File: config.mk
export PLATFORM = ihp-sg13g2
export DESIGN_NAME = addsub_div_seq
export DESIGN_NICKNAME = d
export VERILOG_FILES = /design/src/rtl/addsub_div_seq.sv
export SDC_FILE = /design/constraint.sdc
export NUM_CORES = 1
export LEC_CHECK = 0
export BUFFER_PORTS_ARGS = -buffer_cell sg13g2_buf_2
export CORE_MARGIN = 20
export CORE_UTILIZATION = 48
export CTS_CLUSTER_SIZE = 8
export DETAILED_ROUTE_END_ITERATION = 12
export GPL_TIMING_DRIVEN = 0
export HOLD_SLACK_MARGIN = 0.15
export PLACE_DENSITY = 0.8
export SLEW_MARGIN = 20
export SYNTH_ARGS = -nofsm -noshare
export SYNTH_HDL_FRONTEND = slang
export SYNTH_SLANG_ARGS = --single-unit
File: constraint.sdc
create_clock -name clk_i -period 3.81 [get_ports clk_i]
set_input_delay 0.5715 -clock clk_i [delete_from_list [all_inputs] [get_ports clk_i]]
set_output_delay 0.5715 -clock clk_i [all_outputs]
set_load 0.03 [all_outputs]
File: src/rtl/addsub_div_seq.sv
// Sequential unsigned divider (restoring, one quotient bit per cycle) that borrows
// an external shared adder/subtractor for the trial subtraction.
module addsub_div_seq #(
    parameter int WIDTH = 32
) (
    input  logic             clk_i,
    input  logic             rst_i,
    input  logic             start_i,
    input  logic [WIDTH-1:0] dividend_i,
    input  logic [WIDTH-1:0] divisor_i,
    output logic             busy_o,
    output logic             done_o,
    output logic [WIDTH-1:0] quotient_o,
    output logic [WIDTH-1:0] remainder_o,
    output logic             div_by_zero_o,
    output logic [WIDTH-1:0] addsub_a_o,
    output logic [WIDTH-1:0] addsub_b_o,
    output logic             addsub_sub_o,
    output logic             addsub_en_o,
    input  logic [WIDTH-1:0] addsub_sum_i,
    input  logic             addsub_cout_i
);

    localparam int CW = $clog2(WIDTH);

    typedef enum logic [1:0] {IDLE, ITER, DONE} state_e;

    state_e           state_q, state_d;
    logic [WIDTH-1:0] rem_q, rem_d;
    logic [WIDTH-1:0] quo_q, quo_d;
    logic [WIDTH-1:0] dsr_q, dsr_d;
    logic [CW-1:0]    cnt_q, cnt_d;
    logic [WIDTH-1:0] quotient_d, remainder_d;
    logic             dbz_d;
    logic [WIDTH-1:0] shifted;
    logic             sub_ok;

    always_comb begin
        // NOTE: every variable gets a default before the case so no path can infer a latch.
        state_d     = state_q;
        rem_d       = rem_q;
        quo_d       = quo_q;
        dsr_d       = dsr_q;
        cnt_d       = cnt_q;
        quotient_d  = quotient_o;
        remainder_d = remainder_o;
        dbz_d       = div_by_zero_o;
        addsub_a_o   = '0;
        addsub_b_o   = '0;
        addsub_sub_o = 1'b0;
        addsub_en_o  = 1'b0;

        // The bit shifted out of R is an implicit 33rd bit: if set, S exceeds any divisor.
        shifted = {rem_q[WIDTH-2:0], quo_q[WIDTH-1]};
        sub_ok  = rem_q[WIDTH-1] | addsub_cout_i;

        unique case (state_q)
            IDLE: begin
                if (start_i) begin
                    if (divisor_i != '0) begin
                        quo_d   = dividend_i;
                        dsr_d   = divisor_i;
                        rem_d   = '0;
                        cnt_d   = '0;
                        state_d = ITER;
                    end else begin
                        quotient_d  = '1;
                        remainder_d = dividend_i;
                        dbz_d       = 1'b1;
                        state_d     = DONE;
                    end
                end
            end
            ITER: begin
                addsub_a_o   = shifted;
                addsub_b_o   = dsr_q;
                addsub_sub_o = 1'b1;
                addsub_en_o  = 1'b1;
                rem_d = sub_ok ? addsub_sum_i : shifted;
                quo_d = {quo_q[WIDTH-2:0], sub_ok};
                cnt_d = cnt_q + CW'(1);
                if (cnt_q == CW'(WIDTH - 1)) begin
                    quotient_d  = quo_d;
                    remainder_d = rem_d;
                    dbz_d       = 1'b0;
                    state_d     = DONE;
                end
            end
            DONE:    state_d = IDLE;
            default: state_d = IDLE;
        endcase
    end

    assign busy_o = (state_q != IDLE);
    assign done_o = (state_q == DONE);

    always_ff @(posedge clk_i or posedge rst_i) begin
        // NOTE: non-blocking assignments so every register samples pre-edge values.
        if (rst_i) begin
            state_q       <= IDLE;
            rem_q         <= '0;
            quo_q         <= '0;
            dsr_q         <= '0;
            cnt_q         <= '0;
            quotient_o    <= '0;
            remainder_o   <= '0;
            div_by_zero_o <= 1'b0;
        end else begin
            state_q       <= state_d;
            rem_q         <= rem_d;
            quo_q         <= quo_d;
            dsr_q         <= dsr_d;
            cnt_q         <= cnt_d;
            quotient_o    <= quotient_d;
            remainder_o   <= remainder_d;
            div_by_zero_o <= dbz_d;
        end
    end

endmodule

## After elaboration in Yosys (flattened, before gate mapping)

Cells that the tools add are included.

| word-level totals | value |
|---|---|
| bits of input ports | 100 |
| register bits | 168 |
| output and inout bits | 133 |

| operators by class | value |
|---|---|
| muxes and demuxes | 29 |
| bitwise operators | 1 |
| reductions and logical operators | 8 |
| equal/unequal tests | 7 |
| add/sub/neg operators | 1 |

Operator list:

| operator | count |
|---|---|
| $mux W32 | 13 |
| $pmux W32 S2 | 4 |
| $reduce_bool A32 Y1 | 1 |
| $mux W5 | 2 |
| $pmux W5 S2 | 1 |
| $ne A2 B2 Y1 const B | 4 |
| $mux W2 | 3 |
| $reduce_and A3 Y1 | 2 |
| $add A5 B1 Y5 const B | 1 |
| $eq A5 B5 Y1 const B | 1 |
| $mux W1 | 4 |
| $pmux W2 S2 | 1 |
| $reduce_and A4 Y1 | 1 |
| $reduce_bool A2 Y1 | 2 |
| $eq A2 B1 Y1 const B | 1 |
| $eq A2 B2 Y1 const B | 1 |
| $logic_not A2 Y1 | 1 |
| $pmux W1 S2 | 1 |
| $reduce_and A2 Y1 | 1 |
| $or A1 B1 Y1 | 1 |

## Depth between registers and ports, before layout

Gate-level depths: netlist of run 1.

| logic depth | value |
|---|---|
| word-level depth | 4 |
| mapped depth | 9 |
| mapped depth without buffers | 5 |

## Worst setup path after synthesis of run 1

Ideal clock, no wire load.

| path | value |
|---|---|
| path kind | register -> output |
| from | register state_q[1] |
| to | output port addsub_a_o[22] |
| buffers on the path | 4 |
| arrival | 1023 ps |
| setup slack | 2215 ps |
| stages on the path, launching flop included | 8 |
| cell sequence | dfrbpq_1 -> buf_2 -> nand2b_1 -> buf_2 -> inv_1 -> buf_2 -> buf_1 -> and2_1 |

| on the way | value |
|---|---|
| longest elaborated chain between the ends | 2 |

RTL lines:

| what | line | source |
|---|---|---|
| from (decl) | 28 | `state_e state_q, state_d;` |
| from (signal assigned) | 109 | `state_q <= state_d;` |
| $eq A2 B1 Y1 | 57 | `unique case (state_q)` |
| $mux W32 | 57 |  |
| to (decl) | 16 | `output logic [WIDTH-1:0] addsub_a_o,` |

No other way between the ends.

## Worst setup path after layout of run 1

| path | value |
|---|---|
| from | register state_q[1] |
| to | output port addsub_a_o[14] |

The elaborated chain is that of the path after synthesis.

==> results.cfg, run 1 <==
[outcome]
status = complete, but fails checks
violations = max-fanout violations

[synthesis]
ys_top_cells_by_area = dfrbpq_1 (57%), o21ai_1 (8.4%), mux2_1 (8.0%)
synth_area_per_cell_sq_um = 19.6
ys_ff_latch = 168
synth-seq-area-share_pct = 56.5
synth_compound_area_share_pct = 19.0
synth_comb_area_leader = compound AO/OA/AOI/OAI gates
synthMuxAreaShare_pct = 7.97
synthXorXnorAreaFrac_pct = 0.0997
netlist_instances = 742
syn-num-nets = 842
ys_warn_count = 1
yosysTopAreaCellShare_pct = 56.5
synth_flop_cell = dfrbpq_1
synth-simple-area-share_pct = 8.61
synth.cell_area_sq_um = 14600
ys_types = 28
yosys.area.top_type = dfrbpq_1

[sta]
clock.fmax_ghz = 0.344
hold_viol = 0
setup_tns_ns = 0
slew_viol_final = 0
slew_headroom_pct = 88.4
fin_crit_sh_pct = 76.4
rsz0062_at_grt = false
drv_fanout = 1
layout_min_cycle_time_ns = 2.91
fin_skew_ns = 0.00506
finalSetupViolCount = 0
worstMarginPinSlew_ns = 0.291

[layout]
finalNetCount = 1208
final_cell_mix = buf_2 (257), dfrbpq_1 (168), o21ai_1 (135)
nFillCells = 1467
fin_cells = 1114
areaGrowthSynthToFinish_pct = 29.2
layout_commonest_cell = buf_2
fin_util_pct = 63.7
drive_gt1_share_pct = 29.6
antenna_cells = 0

[placement]
gp_congestion = 0.568
dp_hpwl_um = 30500
numPortBuffers = 231
dp.cells = 1057

[floorplanning]
num_rows = 45
start_util_pct = 49.3
fp.dieH_um = 214
coreArea_sq_um = 29600
dieWidth_um = 214
die-area_sq_um = 45900
ioPinCount = 233
tap_cells = 0

[worst_setup_path]
worst_ep_required_time_ns = 3.24
crit_top_cell = buf_2
worstPathMaxFanout = 8
critical_path.cell_chain = buf_2 > buf_1 > nand2b_1 > buf_2 > inv_1 > buf_2 > buf_1 > buf_2 > buf_1 > buf_2 > buf_1 > and2_1 > buf_2
path_class = flop to output pin
crit_slowest_cell = buf_1
worstSetupStartpointType = flop
crit_path_end_kind = output pin
max_stage_delay_ns = 0.22
arrival_ns = 2.34

[clocking]
clock-sinks = 168
postCtsHoldBufs = 0
path_clk_slew_ns = 0.03
cts_setup_buffers = 0
cts_root_buf = buf_8
cts_htree_levels = 5
clkLatencyLatePin_ns = 0.37
cts_resized = 0
cts_buffers = 49
cts_tree = built
clk_path_buf_depth = 3

[grt]
grt_antenna_before_repair = 0
grt_pass1_wl_um = 55700
grt_pass1_vias = 7382
grt.total_usage_pct = 10.9
grt_overflow = 0
grt_max_degree = 17

[route]
first_iter_violations = 319
antenna_left = 0
wl_metal4_um = 620
wirelength_um = 38100
drt-metal2-wl_um = 19800
first_pass_iters = 4
wl_per_cell_um = 34.2
dr_wl_metal3_um = 17700
via_count = 6839
route.detailed.drc = 0
avgViaCountPerCell = 6.14

[pwr]
powerDensity_nw_per_um2 = 465
p_leak_nw = 823
irDropWorstVdd_mv = 7.33
power.total_mw = 8.75

[min_path]
hold_path.class = flop to flop

[flow_run]
drv_cap = 0
## stage by stage
stage	instance area [sq um]	setup WS, ns	hold slack [ns]
after global placement	16700	-0.982	0.300
after global routing	18800	0.707	0.323
after detailed placement	17300	1.30	0.307
after CTS	18800	0.891	0.309
final	18800	0.900	0.311
after floorplan	14600	0.174	0.286
## cell families (layout without fill, tap and decap cells)
| group | count (synthesis) | count (layout) |
|---|---|---|
| and+or+nand+nor | 132 | 132 |
| AOI/OAI and AO/OA | 271 | 271 |
| xor gates and xnor gates | 1 | 1 |
| buffers and inverters | 106 | 478 |
| muxes | 64 | 64 |
| DFF | 168 | 168 |
## report_power, final
part	switching (mW)	total, mW	internal [mW]
sequential	0.301	3.80	3.50
clock	0.587	1.84	1.25
combinational	1.87	3.11	1.24
## per-layer routing
layer / vias up / GRT usage, % / part of all wire, %
Metal1: 3466 / - / -
Metal2: 3250 / 26.0 / 52
Metal3: 123 / 18.3 / 47
Metal4: 0 / 0.0583 / 1.6
Metal5: - / 0 / 0
## synthesized netlist by cell type (8+ instances only)
master,instances
nor2_1,8
nor4_2,8
mux2_1,64
a21o_1,64
nand2_1,35
o21ai_1,135
a22oi_1,32
inv_1,41
buf_2,26
buf_1,27
and2_1,64
dfrbpq_1,168
buf_16,9
a21oi_1,36
## area by class of cell
cell class / count / area, sq um / area share, %
sequential: 168 / 8230 / 43.7
inverter: 41 / 223 / 1.19
timing repair buffer: 315 / 2710 / 14.4
clock buffer: 49 / 1500 / 7.99
buffer: 65 / 911 / 4.84
clock inverter: 8 / 43.5 / 0.231
multi-input combinational: 468 / 5200 / 27.6
## worst max-delay path, delay by kind of cell (launching register included)
family        cells  cell delay, ns
buf+inv          11            1.57
flops             1            0.16
simple gates      2            0.25
## sequential cells by signal, indices dropped and copies added (netlist names)
register,cells
cnt_q,5
div_by_zero_o,1
dsr_q,32
quo_q,32
quotient_o,32
rem_q,32
remainder_o,32
state_q,2
## final timing paths
| path | startpoint | end | slack, ns | depth (start not counted) |
|---|---|---|---|---|
| hold reg to reg | quo_q[13]$_DFFE_PP0P_ | quotient_o[14]$_DFFE_PP0P_ | 0.31 | 2 |
| hold / removal | quo_q[13]$_DFFE_PP0P_ | quotient_o[14]$_DFFE_PP0P_ | 0.31 | 2 |
| max in group asynchronous | rst_i | dsr_q[20]$_DFFE_PP0P_ | 2.34 | 6 |
| min in group asynchronous | rst_i | remainder_o[25]$_DFFE_PP0P_ | 0.69 | 3 |
| setup / recovery | state_q[1]$_DFFE_PP0P_ | addsub_a_o[14] | 0.90 | 13 |
| setup reg to reg | state_q[1]$_DFFE_PP0P_ | remainder_o[4]$_DFFE_PP0P_ | 2.07 | 10 |
(Power assumes the default switching activity.)
==> run 2, diff against run 1 <==
--- a/config.mk
+++ b/config.mk
@@ -5,14 +5,15 @@
 export SDC_FILE = /design/constraint.sdc
 export NUM_CORES = 1
 export LEC_CHECK = 0
+export ABC_AREA = 1
 export BUFFER_PORTS_ARGS = -buffer_cell sg13g2_buf_2
 export CORE_MARGIN = 20
-export CORE_UTILIZATION = 48
+export CORE_UTILIZATION = 54
 export CTS_CLUSTER_SIZE = 8
 export DETAILED_ROUTE_END_ITERATION = 12
 export GPL_TIMING_DRIVEN = 0
 export HOLD_SLACK_MARGIN = 0.15
-export PLACE_DENSITY = 0.8
+export PLACE_DENSITY = 0.84
 export SLEW_MARGIN = 20
 export SYNTH_ARGS = -nofsm -noshare
 export SYNTH_HDL_FRONTEND = slang
==> constraint.sdc (replaced) <==
create_clock -name clk_i -period 2.71 [get_ports clk_i]
set_input_delay 0.4065 -clock clk_i [delete_from_list [all_inputs] [get_ports clk_i]]
set_output_delay 0.4065 -clock clk_i [all_outputs]
set_load 0.03 [all_outputs]
==> run 2 against run 1 <==
The flow still finishes with violations (max-fanout violations). Clock skew increased by 0.0029 ns. Via count increased by 16%. Count of clock-buffer cells in the layout unchanged. Wire length increased by 2.5%. Non-clock buffer count increased by 6. Largest power group unchanged. Highest routed layer unchanged.
==> results.cfg, run 2 <==
[clocking]
clkLatencyLatePin_ns = 0.37
clk_path_buf_depth = 3
cts_root_buf = buf_8
postCtsHoldBufs = 0
path_clk_slew_ns = 0.03
cts_tree = built
cts_buffers = 49
cts_resized = 0
cts_setup_buffers = 0
clock-sinks = 168
cts_htree_levels = 5

[floorplanning]
fp.dieH_um = 208
tap_cells = 0
coreArea_sq_um = 27200
num_rows = 43
ioPinCount = 233
dieWidth_um = 208
start_util_pct = 55.8
die-area_sq_um = 43100

[layout]
drive_gt1_share_pct = 23.6
antenna_cells = 0
final_cell_mix = nand2_1 (283), buf_2 (264), dfrbpq_1 (168)
fin_cells = 1397
fin_area_sq_um = 19400
fin_util_pct = 71.6
layout_commonest_cell = nand2_1
finalNetCount = 1491
nFillCells = 1303
areaGrowthSynthToFinish_pct = 28.3

[outcome]
status = complete, but fails checks
violations = max-fanout violations

[pwr]
power_frac_clock_pct = 22.5
p_switching_mw = 3.62
seqPwrFrac_pct = 42.8
irDropWorstVdd_mv = 7.32
p_leak_nw = 619
p_int_mw = 7.83
switching_share_pct = 31.6
powerDensity_nw_per_um2 = 589
combPwrFrac_pct = 34.7

[synthesis]
ys_ff_latch = 168
syn-num-nets = 1120
synth_commonest_cells = nand2_1 (283), dfrbpq_1 (168), nor2b_1 (131)
ys_warn_count = 1
netlist_instances = 1020
ys_types = 20
synth-seq-area-share_pct = 54.3
synth_flop_cell = dfrbpq_1
yosys.area.top_type = dfrbpq_1
ys_top_cells_by_area = dfrbpq_1 (54%), nand2_1 (14%), nor2b_1 (7.8%)
synth.cell_area_sq_um = 15200
synth_most_common_cell = nand2_1
yosysTopAreaCellShare_pct = 54.3
synth_area_per_cell_sq_um = 14.9

[route]
wirelength_um = 39100
antenna_left = 0
via_count = 7935
first_pass_iters = 4
route.detailed.drc = 0
avgViaCountPerCell = 5.68
first_iter_violations = 400
wl_per_cell_um = 28.0

[sta]
layout_min_cycle_time_ns = 2.25
finalSetupViolCount = 0
rsz0062_at_grt = false
worstMarginPinSlew_ns = 0.298
fin_ws_ns = 0.461
fin_crit_sh_pct = 83.0
hold_viol = 0
slew_headroom_pct = 88.1
clock.fmax_ghz = 0.445
fin_skew_ns = 0.00798
holdWs_ns = 0.222
drv_fanout = 1
slew_viol_final = 0

[flow_run]
drv_cap = 0

[placement]
gp_congestion = 0.585
placed_area_sq_um = 17900
dp.cells = 1340
pre_cts_slack_ns = 0.608
numPortBuffers = 231
dp_hpwl_um = 31500

[grt]
grt_pass1_wl_um = 58400
grt.total_usage_pct = 12.0
grt_pass1_vias = 8164
grt_antenna_before_repair = 0
grt_max_degree = 17
grt_overflow = 0

[worst_setup_path]
arrival_ns = 1.84
path_class = flop to output pin
worstSetupStartpointType = flop
worstPathMaxFanout = 8
worst_ep_required_time_ns = 2.30
ff2ff_setup_slack_ns = 0.98
crit_path_end_kind = output pin

[min_path]
hold_path.class = input port to flop
run 2: cell types whose count changed in the layout (fill, tap and decap cells not counted), moves of 32 or more:
cell and delta:
nand2_1 +248, nor2b_1 +129, o21ai_1 -100, nor2_1 +81, nand3_1 +66, a21o_1 -64
and2_1 -64, mux2_1 -64, a21oi_1 -35, inv_1 +32
run 2: per-layer routing:
| layer | vias to the layer above | share of wire [%] | wire [um] | GRT usage, % |
|---|---|---|---|---|
| Metal1 | 4071 | - | - | - |
| Metal2 | 3685 | 52 | 20300 | 29.6 |
| Metal3 | 179 | 45 | 17600 | 19.2 |
| Metal4 | 0 | 3.2 | 1240 | 0.573 |
| Metal5 | - | 0 | 0 | 0 |
run 2: layout make-up:
| cell class | count | area, sq um | area share, % |
|---|---|---|---|
| clock inverter | 8 | 43.5 | 0.224 |
| inverter | 75 | 412 | 2.12 |
| timing repair buffer | 320 | 2740 | 14.1 |
| sequential | 168 | 8230 | 42.3 |
| multi-input combinational | 711 | 5850 | 30.1 |
| clock buffer | 49 | 1500 | 7.74 |
| buffer | 66 | 660 | 3.40 |
run 2: cells by family (layout without fill, tap and decap cells):
| logic type | Yosys count | after routing | synth area share (%) |
|---|---|---|---|
| AND/OR/NAND/NOR | 642 | 642 | 34.1 |
| buffers and inverters | 141 | 518 | 7.07 |
| flip-flops | 168 | 168 | 54.3 |
| AO/OA/AOI/OAI | 69 | 69 | 4.54 |
run 2: worst paths after layout:
| kind | start | endpoint | depth (start not counted) |
|---|---|---|---|
| worst max-delay path | state_q[1]$_DFFE_PP0P_ | addsub_a_o[30] | 10 |
| worst min-delay path | divisor_i[29] | dsr_q[29]$_DFFE_PP0P_ | 3 |
| worst max register to register | cnt_q[0]$_DFFE_PP0P_ | quotient_o[11]$_DFFE_PP0P_ | 11 |
| worst min register to register | dsr_q[21]$_DFFE_PP0P_ | dsr_q[21]$_DFFE_PP0P_ | 2 |
| max in group asynchronous | rst_i | cnt_q[3]$_DFFE_PP0P_ | 5 |
| min in group asynchronous | rst_i | rem_q[31]$_DFFE_PP0P_ | 4 |
run 2: power groups by stage:
stage	Combinational (mW)	Clock, mW	Sequential (mW)
2_1_floorplan	2.34	0	5.06
3_3_place_gp	3.66	0	4.90
3_5_place_dp	3.95	0	4.91
4_1_cts	3.97	2.58	4.90
5_1_grt	4.34	2.69	4.96
6_report	3.98	2.57	4.90
run 2: stage by stage:
stage / power [mW] / setup TNS (ns)
6_report: 11.4 / 0
3_3_place_gp: 8.56 / -0.642
3_5_place_dp: 8.86 / 0
4_1_cts: 11.5 / 0
5_1_grt: 12.0 / 0
2_1_floorplan: 7.40 / 0
run 2: critical path, cell delays in order (launching register included):
cell and delay, ns:
dfrbpq_1 0.18, inv_1 0.05, nand2_1 0.04, buf_2 0.12
buf_2 0.12, buf_2 0.10, buf_1 0.22, buf_1 0.17
buf_1 0.21, nor2b_1 0.12, buf_2 0.14
